$ cat config.mk
export PLATFORM = ihp-sg13g2
export DESIGN_NAME = alu_exec_unit
export DESIGN_NICKNAME = d
export VERILOG_FILES = /design/src/rtl/alu_exec_unit.sv
export SDC_FILE = /design/constraint.sdc
export NUM_CORES = 1
export LEC_CHECK = 0
export ABC_CLOCK_PERIOD_IN_PS = 6600
export BUFFER_PORTS_ARGS = -buffer_cell sg13g2_buf_4
export CORE_MARGIN = 24
export CORE_UTILIZATION = 61
export DETAILED_ROUTE_END_ITERATION = 7
export PLACE_DENSITY = 0.87
export SYNTH_ARGS = -nofsm -noshare
export SYNTH_HDL_FRONTEND = slang
export SYNTH_SLANG_ARGS = --single-unit
export TNS_END_PERCENT = 1
$ cat constraint.sdc
create_clock -name clk -period 6.6 [get_ports clk]
set_input_delay 0.33 -clock clk [delete_from_list [all_inputs] [get_ports clk]]
set_output_delay 0.33 -clock clk [all_outputs]
set_load 0.05 [all_outputs]
$ cat src/rtl/alu_exec_unit.sv
// Execute-stage ALU: single-cycle AND/OR/ADD/SUB/SLT plus an iterative
// shift-add multiplier that stalls upstream through in_ready/busy.
module alu_exec_unit #(
   parameter int unsigned WIDTH = 32,
   parameter int unsigned CNT_W = $clog2(WIDTH)
) (
   input  logic             clk,
   input  logic             rst_n,
   input  logic             flush,
   input  logic             in_valid,
   output logic             in_ready,
   input  logic [2:0]       alu_control,
   input  logic [WIDTH-1:0] src_a,
   input  logic [WIDTH-1:0] src_b,
   output logic [WIDTH-1:0] result,
   output logic             zero,
   output logic             out_valid,
   output logic             busy
);

   localparam logic [2:0] OP_AND = 3'b000;
   localparam logic [2:0] OP_OR  = 3'b001;
   localparam logic [2:0] OP_ADD = 3'b010;
   localparam logic [2:0] OP_SUB = 3'b110;
   localparam logic [2:0] OP_MUL = 3'b101;
   localparam logic [2:0] OP_SLT = 3'b111;

   typedef enum logic {IDLE, MUL_RUN} state_e;

   state_e             state_q, state_d;
   logic [WIDTH-1:0]   mcand_q, mcand_d;
   logic [WIDTH-1:0]   mplr_q, mplr_d;
   logic [WIDTH-1:0]   acc_q, acc_d;
   logic [CNT_W-1:0]   cnt_q, cnt_d;
   logic [WIDTH-1:0]   result_q, result_d;
   logic               zero_q, zero_d;
   logic               out_valid_q, out_valid_d;

   logic [WIDTH-1:0]   alu_f;
   logic [WIDTH-1:0]   acc_sum;
   logic               accept;

   assign accept  = in_valid && !flush && (state_q == IDLE);
   assign acc_sum = acc_q + (mplr_q[0] ? mcand_q : '0);

   // Single-cycle function; MUL and the unused codes fall to zero here
   always_comb begin
      alu_f = '0;
      unique case (alu_control)
         OP_AND:  alu_f = src_a & src_b;
         OP_OR:   alu_f = src_a | src_b;
         OP_ADD:  alu_f = src_a + src_b;
         OP_SUB:  alu_f = src_a - src_b;
         OP_SLT:  alu_f = {{(WIDTH-1){1'b0}}, ($signed(src_a) < $signed(src_b))};
         default: alu_f = '0;
      endcase
   end

   always_ff @(posedge clk) begin
      if (!rst_n) begin
         state_q     <= IDLE;
         mcand_q     <= '0;
         mplr_q      <= '0;
         acc_q       <= '0;
         cnt_q       <= '0;
         result_q    <= '0;
         zero_q      <= 1'b1;
         out_valid_q <= 1'b0;
      end else begin
         state_q     <= state_d;
         mcand_q     <= mcand_d;
         mplr_q      <= mplr_d;
         acc_q       <= acc_d;
         cnt_q       <= cnt_d;
         result_q    <= result_d;
         zero_q      <= zero_d;
         out_valid_q <= out_valid_d;
      end
   end

   // Next-state: flush always returns to IDLE
   always_comb begin
      state_d = state_q;
      if (flush) begin
         state_d = IDLE;
      end else begin
         unique case (state_q)
            IDLE:    if (accept && alu_control == OP_MUL) state_d = MUL_RUN;
            MUL_RUN: if (cnt_q == '0) state_d = IDLE;
            default: state_d = IDLE;
         endcase
      end
   end

   // Datapath and registered-output next values
   always_comb begin
      mcand_d     = mcand_q;
      mplr_d      = mplr_q;
      acc_d       = acc_q;
      cnt_d       = cnt_q;
      result_d    = result_q;
      zero_d      = zero_q;
      out_valid_d = 1'b0;
      if (!flush) begin
         unique case (state_q)
            IDLE: begin
               if (accept) begin
                  if (alu_control == OP_MUL) begin
                     mcand_d = src_a;
                     mplr_d  = src_b;
                     acc_d   = '0;
                     cnt_d   = CNT_W'(WIDTH - 1);
                  end else begin
                     result_d    = alu_f;
                     zero_d      = (alu_f == '0);
                     out_valid_d = 1'b1;
                  end
               end
            end
            MUL_RUN: begin
               acc_d   = acc_sum;
               mcand_d = mcand_q << 1;
               mplr_d  = mplr_q >> 1;
               cnt_d   = cnt_q - CNT_W'(1);
               if (cnt_q == '0) begin
                  result_d    = acc_sum;
                  zero_d      = (acc_sum == '0);
                  out_valid_d = 1'b1;
               end
            end
            default: ;
         endcase
      end
   end

   // Ready/busy depend on state only
   always_comb begin
      in_ready = 1'b1;
      busy     = 1'b0;
      if (state_q == MUL_RUN) begin
         in_ready = 1'b0;
         busy     = 1'b1;
      end
   end

   assign result    = result_q;
   assign zero      = zero_q;
   assign out_valid = out_valid_q;

endmodule

# After elaboration in Yosys (flattened, before gate mapping)
# Cells that the tools add are included.
# classes
add_sub_neg	4
n_lt_le_gt_ge	1
n_eq_ne	9
n_mux	31
bitwise	5
n_reduce_logical	11
# ops
operator	n
2-to-1 mux 32 bit	10
case mux 32 bit (2 select lines)	4
case mux 32 bit (5 select lines)	1
adder 32 bit	2
zero test 32 bit	2
AND 32 bit	1
< comparator 32 bit	1
OR 32 bit	1
subtractor 32 bit	1
2-to-1 mux 1 bit	10
2-to-1 mux 5 bit	2
case mux 5 bit (2 select lines)	1
== test 3 bit, second input constant	3
case mux 1 bit (2 select lines)	3
zero test 5 bit	1
subtractor 5 x 1 -> 5 bit, second input constant	1
inequality test 2 x 1 -> 1 bit, second input constant	2
inequality test 2 bit, second input constant	2
AND reduction 4 bit	1
== test 3 x 1 -> 1 bit, second input constant	1
== test 3 x 2 -> 1 bit, second input constant	1
logical AND 1 bit	3
zero test 3 bit	1
inverter 1 bit	3
other kinds (3)	3
# totals
regBits	136
output_inout_bits	36

# Depth between registers and ports, before layout
# Gate-level depths: netlist of run 1.
# logic_depth
ltp_word	6
depth_mapped	26
ltp_nobuf	18

# Worst setup path before layout of run 1
# OpenSTA, ideal clock, no wires.
# synth_path
kind	reg2reg
start	register mcand_q[1]
end	register zero_q (netlist: zero)
setup_time_ns	0.129
arrival_ns	2.845
t_required_ns	6.471
slack_ns	3.626
stages_incl_launch_ff	26
n_path_buf	7
synth_period_minus_slack_ns	2.974
path_cell_list	dfrbpq_1 buf_4 or2_1 a221oi_1 buf_2 nor4_1 a221oi_1 buf_4 a21oi_2 or3_1 buf_4 a21o_1 buf_4 a21o_2 buf_4 o21ai_1 and3_1 buf_4 a21oi_1 or3_1 a21oi_2 mux2_1 xnor2_1 nor4_1 a221oi_1 o21ai_1
# synth_via
elab_chain_len	5
# synth_rtl
element	line_no	rtl
start, declared	31	logic [WIDTH-1:0] mcand_q, mcand_d;
start signal, assigned	71	mcand_q <= mcand_d;
2-to-1 mux 32 bit	44	assign acc_sum = acc_q + (mplr_q[0] ? mcand_q : '0);
adder 32 bit	44	
zero test 32 bit	127	zero_d = (acc_sum == '0);
2-to-1 mux 1 bit	125	if (cnt_q == '0) begin
case mux 1 bit (2 select lines)	105	unique case (state_q)
end signal, assigned	76	zero_q <= zero_d;
end, declared	36	logic zero_q, zero_d;
# No other way between the ends. The select of a mux whose other input is x is not followed.
# A chain may end at the register's enable or synchronous reset.

# Final worst setup path of run 1
# layout_path
start	register mplr_q[0]
end	register zero_q (netlist: zero)
# layout_via
elab_chain_len	5
# layout_rtl
element	line_no	rtl
start, declared	32	logic [WIDTH-1:0] mplr_q, mplr_d;
start signal, assigned	72	mplr_q <= mplr_d;
2-to-1 mux 32 bit	44	
adder 32 bit	44	
zero test 32 bit	127	
2-to-1 mux 1 bit	125	
case mux 1 bit (2 select lines)	105	
# No other way between the ends. The select of a mux whose other input is x is not followed.

==> results_dict.tcl, run 1 <==
set metrics [dict create \
    vias 16100 \
    grt_pass1_wl_mm 99.7 \
    clock_latency_ns 0.38 \
    wire_per_inst_um 27.0 \
    pwr_density_cell_nw_per_um2 90.8 \
    metal3_length_mm 28.5 \
    path_cells "buf_1 -> buf_1 -> buf_1 -> buf_1 -> nor2b_1 -> a22oi_1 -> nand3b_1 -> a21oi_1 -> or2_1 -> or4_1 -> a21o_1 -> a221oi_1 -> a21oi_1 -> a21oi_1 -> and4_1 -> a21o_1 -> nand4_1 -> nand4_1 -> nand4_1 -> nor4_1 -> a221oi_1 -> o21ai_1" \
    path_clk_slew_ns 0.03 \
    cts_resized 0 \
    die_w_um 255 \
    rr_endpoint "zero" \
    slowest_delay_ns 0.28 \
    synth_seq_cells 136 \
    layout_common_cells "299 x nor2_1, 228 x a21oi_1, 227 x nand2_1" \
    io_buffers 106 \
    holdPathStages 4 \
    hold_path.class "in2reg" \
    crit_top_cell "buf_1" \
    first_iter_violations 1570 \
    path_class "reg2reg" \
    hold_path_end "acc_q[0]" \
    fin_cells 2380 \
    fillers 2141 \
    area_growth_pct 10.0 \
    violations "fanout limit" \
    worst-slew-pin-transition_ns 0.591 \
    p_leak_uw 1.00 \
    syn_area_per_cell_sq_um 11.9 \
    drv_slew 0 \
    synth_warnings 1 \
    yosysTopAreaCell "dfrbpq_1" \
    outcome "complete, but fails checks" \
    drt_wl_total_mm 64.3 \
    antenna_left 0 \
    path_max_fanout 8 \
    skew_ns 0.0139 \
    cts_tree "done" \
    syn-cell-area_sq_um 26100 \
    final_hold_viol_count 0 \
    critPathBufInv 4 \
    setup_violations 0 \
    ys_seq_area_frac 0.256 \
    period_minus_slack_ns 4.03 \
    synthCells 2197 \
    ir_drop_mv 4.47 \
    first_pass_iters 5 \
    ys_types 42 \
    reg2reg_slack_ns 2.57 \
    rsz0062_at_grt "no" \
    post-route-period-util 0.610 \
    critPathSlowestCell "nand4_1" \
    wl_metal4_mm 5.92 \
    drt-vias-per-instance 6.78 \
    cts_root_buf "buf_8" \
    coreArea_sq_um 42100 \
    synth_area_leaders "dfrbpq_1 26%, nor2_1 8.3%, a21oi_1 7.9%" \
    ioPinCount 107 \
    grt_pass1_vias 14900 \
    grt_start_max_net_pins 17 \
    clock_sinks 136 \
    dieArea_sq_um 64900 \
    final_common_cell "nor2_1" \
    fp.dieH_um 255 \
    finish.utilization 0.681 \
    arrival_ns 4.24 \
    worstSetupStartpointType "register" \
    gp_congestion 0.531 \
    cts_made_buffers 49 \
    wl_metal2_mm 29.7 \
    overflow 0 \
    drv_fanout 1 \
    r2r_cells 22 \
    endpoint_kind "register" \
    cts_setup_buffers 0 \
    rows 54 \
    drc 0 \
    diodes 0 \
    dp_hpwl_mm 51.0 \
    htreeDepth 5 \
    antenna_found_initial 0 \
    hp-start "flush" \
    taps 0 \
    start_util 0.619 \
    track_usage 0.128 \
    hold_buffers 0 \
    dp_cells 2323 \
    cp.required_ns 6.82 \
    nets 2445 \
    cts_buffer_depth 3 \
    cp_top_family "simple AND/OR/NAND/NOR gates" \
    slew_headroom 0.764 \
    final.setup.tns_ns 0 \
    cap_viol_max_count 0 \
    layout-drive-gt1-share 0.0769 \
    fmax_mhz 248 \
    r2r_start "mplr_q[0]" \
    synth_top_area_frac 0.256 \
]
-- sequential cells by signal, indices dropped and copies added (netlist names) --
signal,flops
cnt_q,5
mcand_q,32
state_q,1
zero,1
out_valid,1
acc_q,32
mplr_q,32
result,32
-- report_power, final --
group | switching, uW | internal [uW]
Sequential | 11.5 | 1140
Clock | 337 | 722
Combinational | 249 | 144
-- logic make-up after synthesis --
logic type	share of synthesized area
multiplexers	0.0223
XOR/XNOR	0.0640
buffers and inverters	0.123
AO/OA/AOI/OAI	0.236
other	0.000278
flip-flops	0.256
AND/OR/NAND/NOR	0.299
-- cell type report --
cell class | instances | area [sq um] | share of cell area
inverters | 94 | 528 | 0.0184
multi-input cells | 1682 | 16200 | 0.565
repair buffers | 275 | 2770 | 0.0964
flip-flops and latches | 136 | 6660 | 0.232
clock inverters | 8 | 43.5 | 0.00152
tie cells | 136 | 987 | 0.0344
clock buffers | 49 | 1500 | 0.0524
-- worst reg2reg max path: cells and delay by family, from the launching register on --
family          cells  stage delay, ns
simple gates        9            1.65
compound gates      9            1.24
buf+inv             4            0.72
flops               1            0.26
-- worst max-delay path by stage --
stage / endpoint / cells after the start / slack (ns) / startpoint
global route: zero / 22 / 2.37 / mplr_q[0]
CTS: zero / 22 / 2.73 / mplr_q[0]
global placement: zero / 20 / 2.93 / src_b[0]
finish: zero / 22 / 2.57 / mplr_q[0]
detailed placement: zero / 20 / 2.86 / src_a[3]
floorplan: zero / 25 / 3.63 / mcand_q[1]
-- per-layer routing --
metal	share of wire	global-route usage
Metal5	0.0037	0.000478
Metal4	0.092	0.00841
Metal3	0.44	0.202
Metal2	0.46	0.315
-- cell usage after synthesis, drive strengths merged --
cell type and number:
nand3 70, nor2 302, and4 2, o21ai 218, or3 20, dfrbpq 136
a21o 53, mux2 32, nor2b 22, tiehi 1, and2 62, a221oi 46
nor3 79, nand2b 33, dlygate4sd2 1, a21oi 233, nor4 32, xor2 49
xnor2 66, and3 8, nand4 24, nand3b 15, or2 23, nand2 227
or4 3, inv 94, a22oi 63, buf 283
-- metrics by stage --
stage	setup WS [ns]	total power, uW	cell area, sq um	hold WS, ns
after floorplan	3.63	1450	27100	0.273
after global placement	2.93	1530	27100	0.285
after detailed placement	2.86	1540	27100	0.294
after CTS	2.73	2590	28700	0.195
after global routing	2.37	2680	28700	0.186
final	2.57	2600	28700	0.221
Note: power is estimated with default switching activity, not from simulation.
==> inputs of run 2 (changes only) <==
- ABC_CLOCK_PERIOD_IN_PS: 6600 -> 3900
- clock period: 6.6 -> 3.9 ns (I/O delays scaled with it)
==> results_dict.tcl, run 2 (synthesized netlist as in run 1, its figures left out) <==
set metrics [dict create \
    rsz0062_at_grt "no" \
    layout-drive-gt1-share 0.0769 \
    ioPinCount 107 \
    drc 0 \
    die_w_um 255 \
    period_minus_slack_ns 3.73 \
    fp.dieH_um 255 \
    post-route-period-util 0.955 \
    rr_endpoint "zero" \
    cts_buffer_depth 3 \
    dp_hpwl_mm 50.9 \
    clock_latency_ns 0.38 \
    drt_wl_total_mm 64.2 \
    endpoint_kind "register" \
    ir_drop_mv 4.67 \
    cp.required_ns 4.15 \
    placed_area_sq_um 27100 \
    fmax_mhz 268 \
    final_hold_viol_count 0 \
    slew_headroom 0.807 \
    outcome "complete, but fails checks" \
    nets 2446 \
    wl_metal4_mm 6.07 \
    drv_fanout 1 \
    grt_start_max_net_pins 17 \
    p_sw_frac 0.229 \
    p_comb_frac 0.151 \
    seqPwrFrac 0.442 \
    cts_made_buffers 49 \
    clock_sinks 136 \
    path_clk_slew_ns 0.03 \
    internal_power_uw 3400 \
    skew_ns 0.0104 \
    antenna_found_initial 0 \
    hold_buffers 0 \
    hold_path.class "in2reg" \
    vias 16100 \
    drt-vias-per-instance 6.77 \
    cts_root_buf "buf_8" \
    grt_pass1_vias 14800 \
    finish.utilization 0.681 \
    track_usage 0.128 \
    endpoint "zero" \
    htreeDepth 5 \
    rows 54 \
    r2r_cells 18 \
    first_pass_iters 5 \
    cts_setup_buffers 0 \
    io_buffers 106 \
    arrival_ns 3.97 \
    start_util 0.619 \
    first_iter_violations 1622 \
    area_growth_pct 10.0 \
    final_common_cell "nor2_1" \
    setup_violations 0 \
    clockPowerShare 0.407 \
    switchingPower_uw 1010 \
    worst-slew-pin-transition_ns 0.484 \
    crit_start "mcand_q[1]" \
    dp_cells 2324 \
    coreArea_sq_um 42100 \
    diodes 0 \
    taps 0 \
    reg2reg_slack_ns 0.17 \
    stdcell_area_sq_um 28700 \
    wl_metal2_mm 29.5 \
    timing.final.ws_setup_ns 0.174 \
    r2r_start "mcand_q[1]" \
    dieArea_sq_um 64900 \
    gp_congestion 0.541 \
    layout_common_cells "299 x nor2_1, 228 x a21oi_1, 227 x nand2_1" \
    worstSetupStartpointType "register" \
    pre_cts_slack_ns 0.360 \
    fin_cells 2381 \
    path_max_fanout 6 \
    cap_viol_max_count 0 \
    metal3_length_mm 28.3 \
    cts_tree "done" \
    violations "fanout limit" \
    fillers 2142 \
    p_leak_uw 0.999 \
    grt_pass1_wl_mm 99.4 \
    cts_resized 0 \
    pwr_density_cell_nw_per_um2 154 \
    final.setup.tns_ns 0 \
    overflow 0 \
    path_class "reg2reg" \
    wire_per_inst_um 26.9 \
    antenna_left 0 \
    drv_slew 0 \
]
-- run 2: changes by cell type in the layout (fill, tap and decap cells not counted), sizes merged --
cell / change
buf: +1
-- run 2: cell type report --
cell class / instances / area, sq um / area share
multi-input combinational: 1682 / 16200 / 0.564
sequential: 136 / 6660 / 0.232
timing repair buffer: 276 / 2770 / 0.0966
clock inverter: 8 / 43.5 / 0.00152
inverter: 94 / 528 / 0.0184
tie: 136 / 987 / 0.0344
clock buffer: 49 / 1500 / 0.0524
-- run 2: per-layer routing --
| metal | track usage | vias up | share of wire |
|---|---|---|---|
| Metal1 | - | 7737 | - |
| Metal5 | 0 | - | 0.0042 |
| Metal4 | 0.0106 | 32 | 0.095 |
| Metal2 | 0.315 | 7318 | 0.46 |
| Metal3 | 0.200 | 1023 | 0.44 |
-- run 2: worst min-delay path by stage --
stage	start	end	slack [ns]	cells past startpoint
floorplan	mplr_q[31]	mplr_q[31]	0.27	2
global placement	cnt_q[2]	cnt_q[2]	0.29	2
detailed placement	cnt_q[2]	cnt_q[2]	0.29	2
CTS	src_b[31]	mplr_q[31]	0.03	3
global route	src_b[31]	mplr_q[31]	0.02	3
finish	src_b[31]	mplr_q[31]	0.04	3
-- run 2: power groups by stage --
stage	Combinational [uW]	Clock (uW)	Sequential [uW]
floorplan	476	0	1980
global placement	621	0	1960
detailed placement	641	0	1960
CTS	647	1790	1950
global route	723	1860	1950
finish	665	1790	1950
-- run 2: critical path, cell delays in order (launching register included) --
cell	delay, ns
dfrbpq_1	0.21
or2_1	0.14
a221oi_1	0.29
nor4_1	0.15
a221oi_1	0.43
a21o_1	0.25
nand2_1	0.09
a221oi_1	0.20
a21o_1	0.21
a21o_1	0.17
nand4_1	0.15
a221oi_1	0.21
nand2b_1	0.13
a221oi_1	0.11
or3_1	0.22
nor4_1	0.24
nor4_1	0.14
a221oi_1	0.19
o21ai_1	0.08
-- run 2: through the flow --
stage,hold slack [ns],total power [uW]
3_5_place_dp,0.290,2610
2_1_floorplan,0.273,2450
4_1_cts,0.0254,4380
3_3_place_gp,0.288,2580
6_report,0.0432,4410
5_1_grt,0.0235,4540
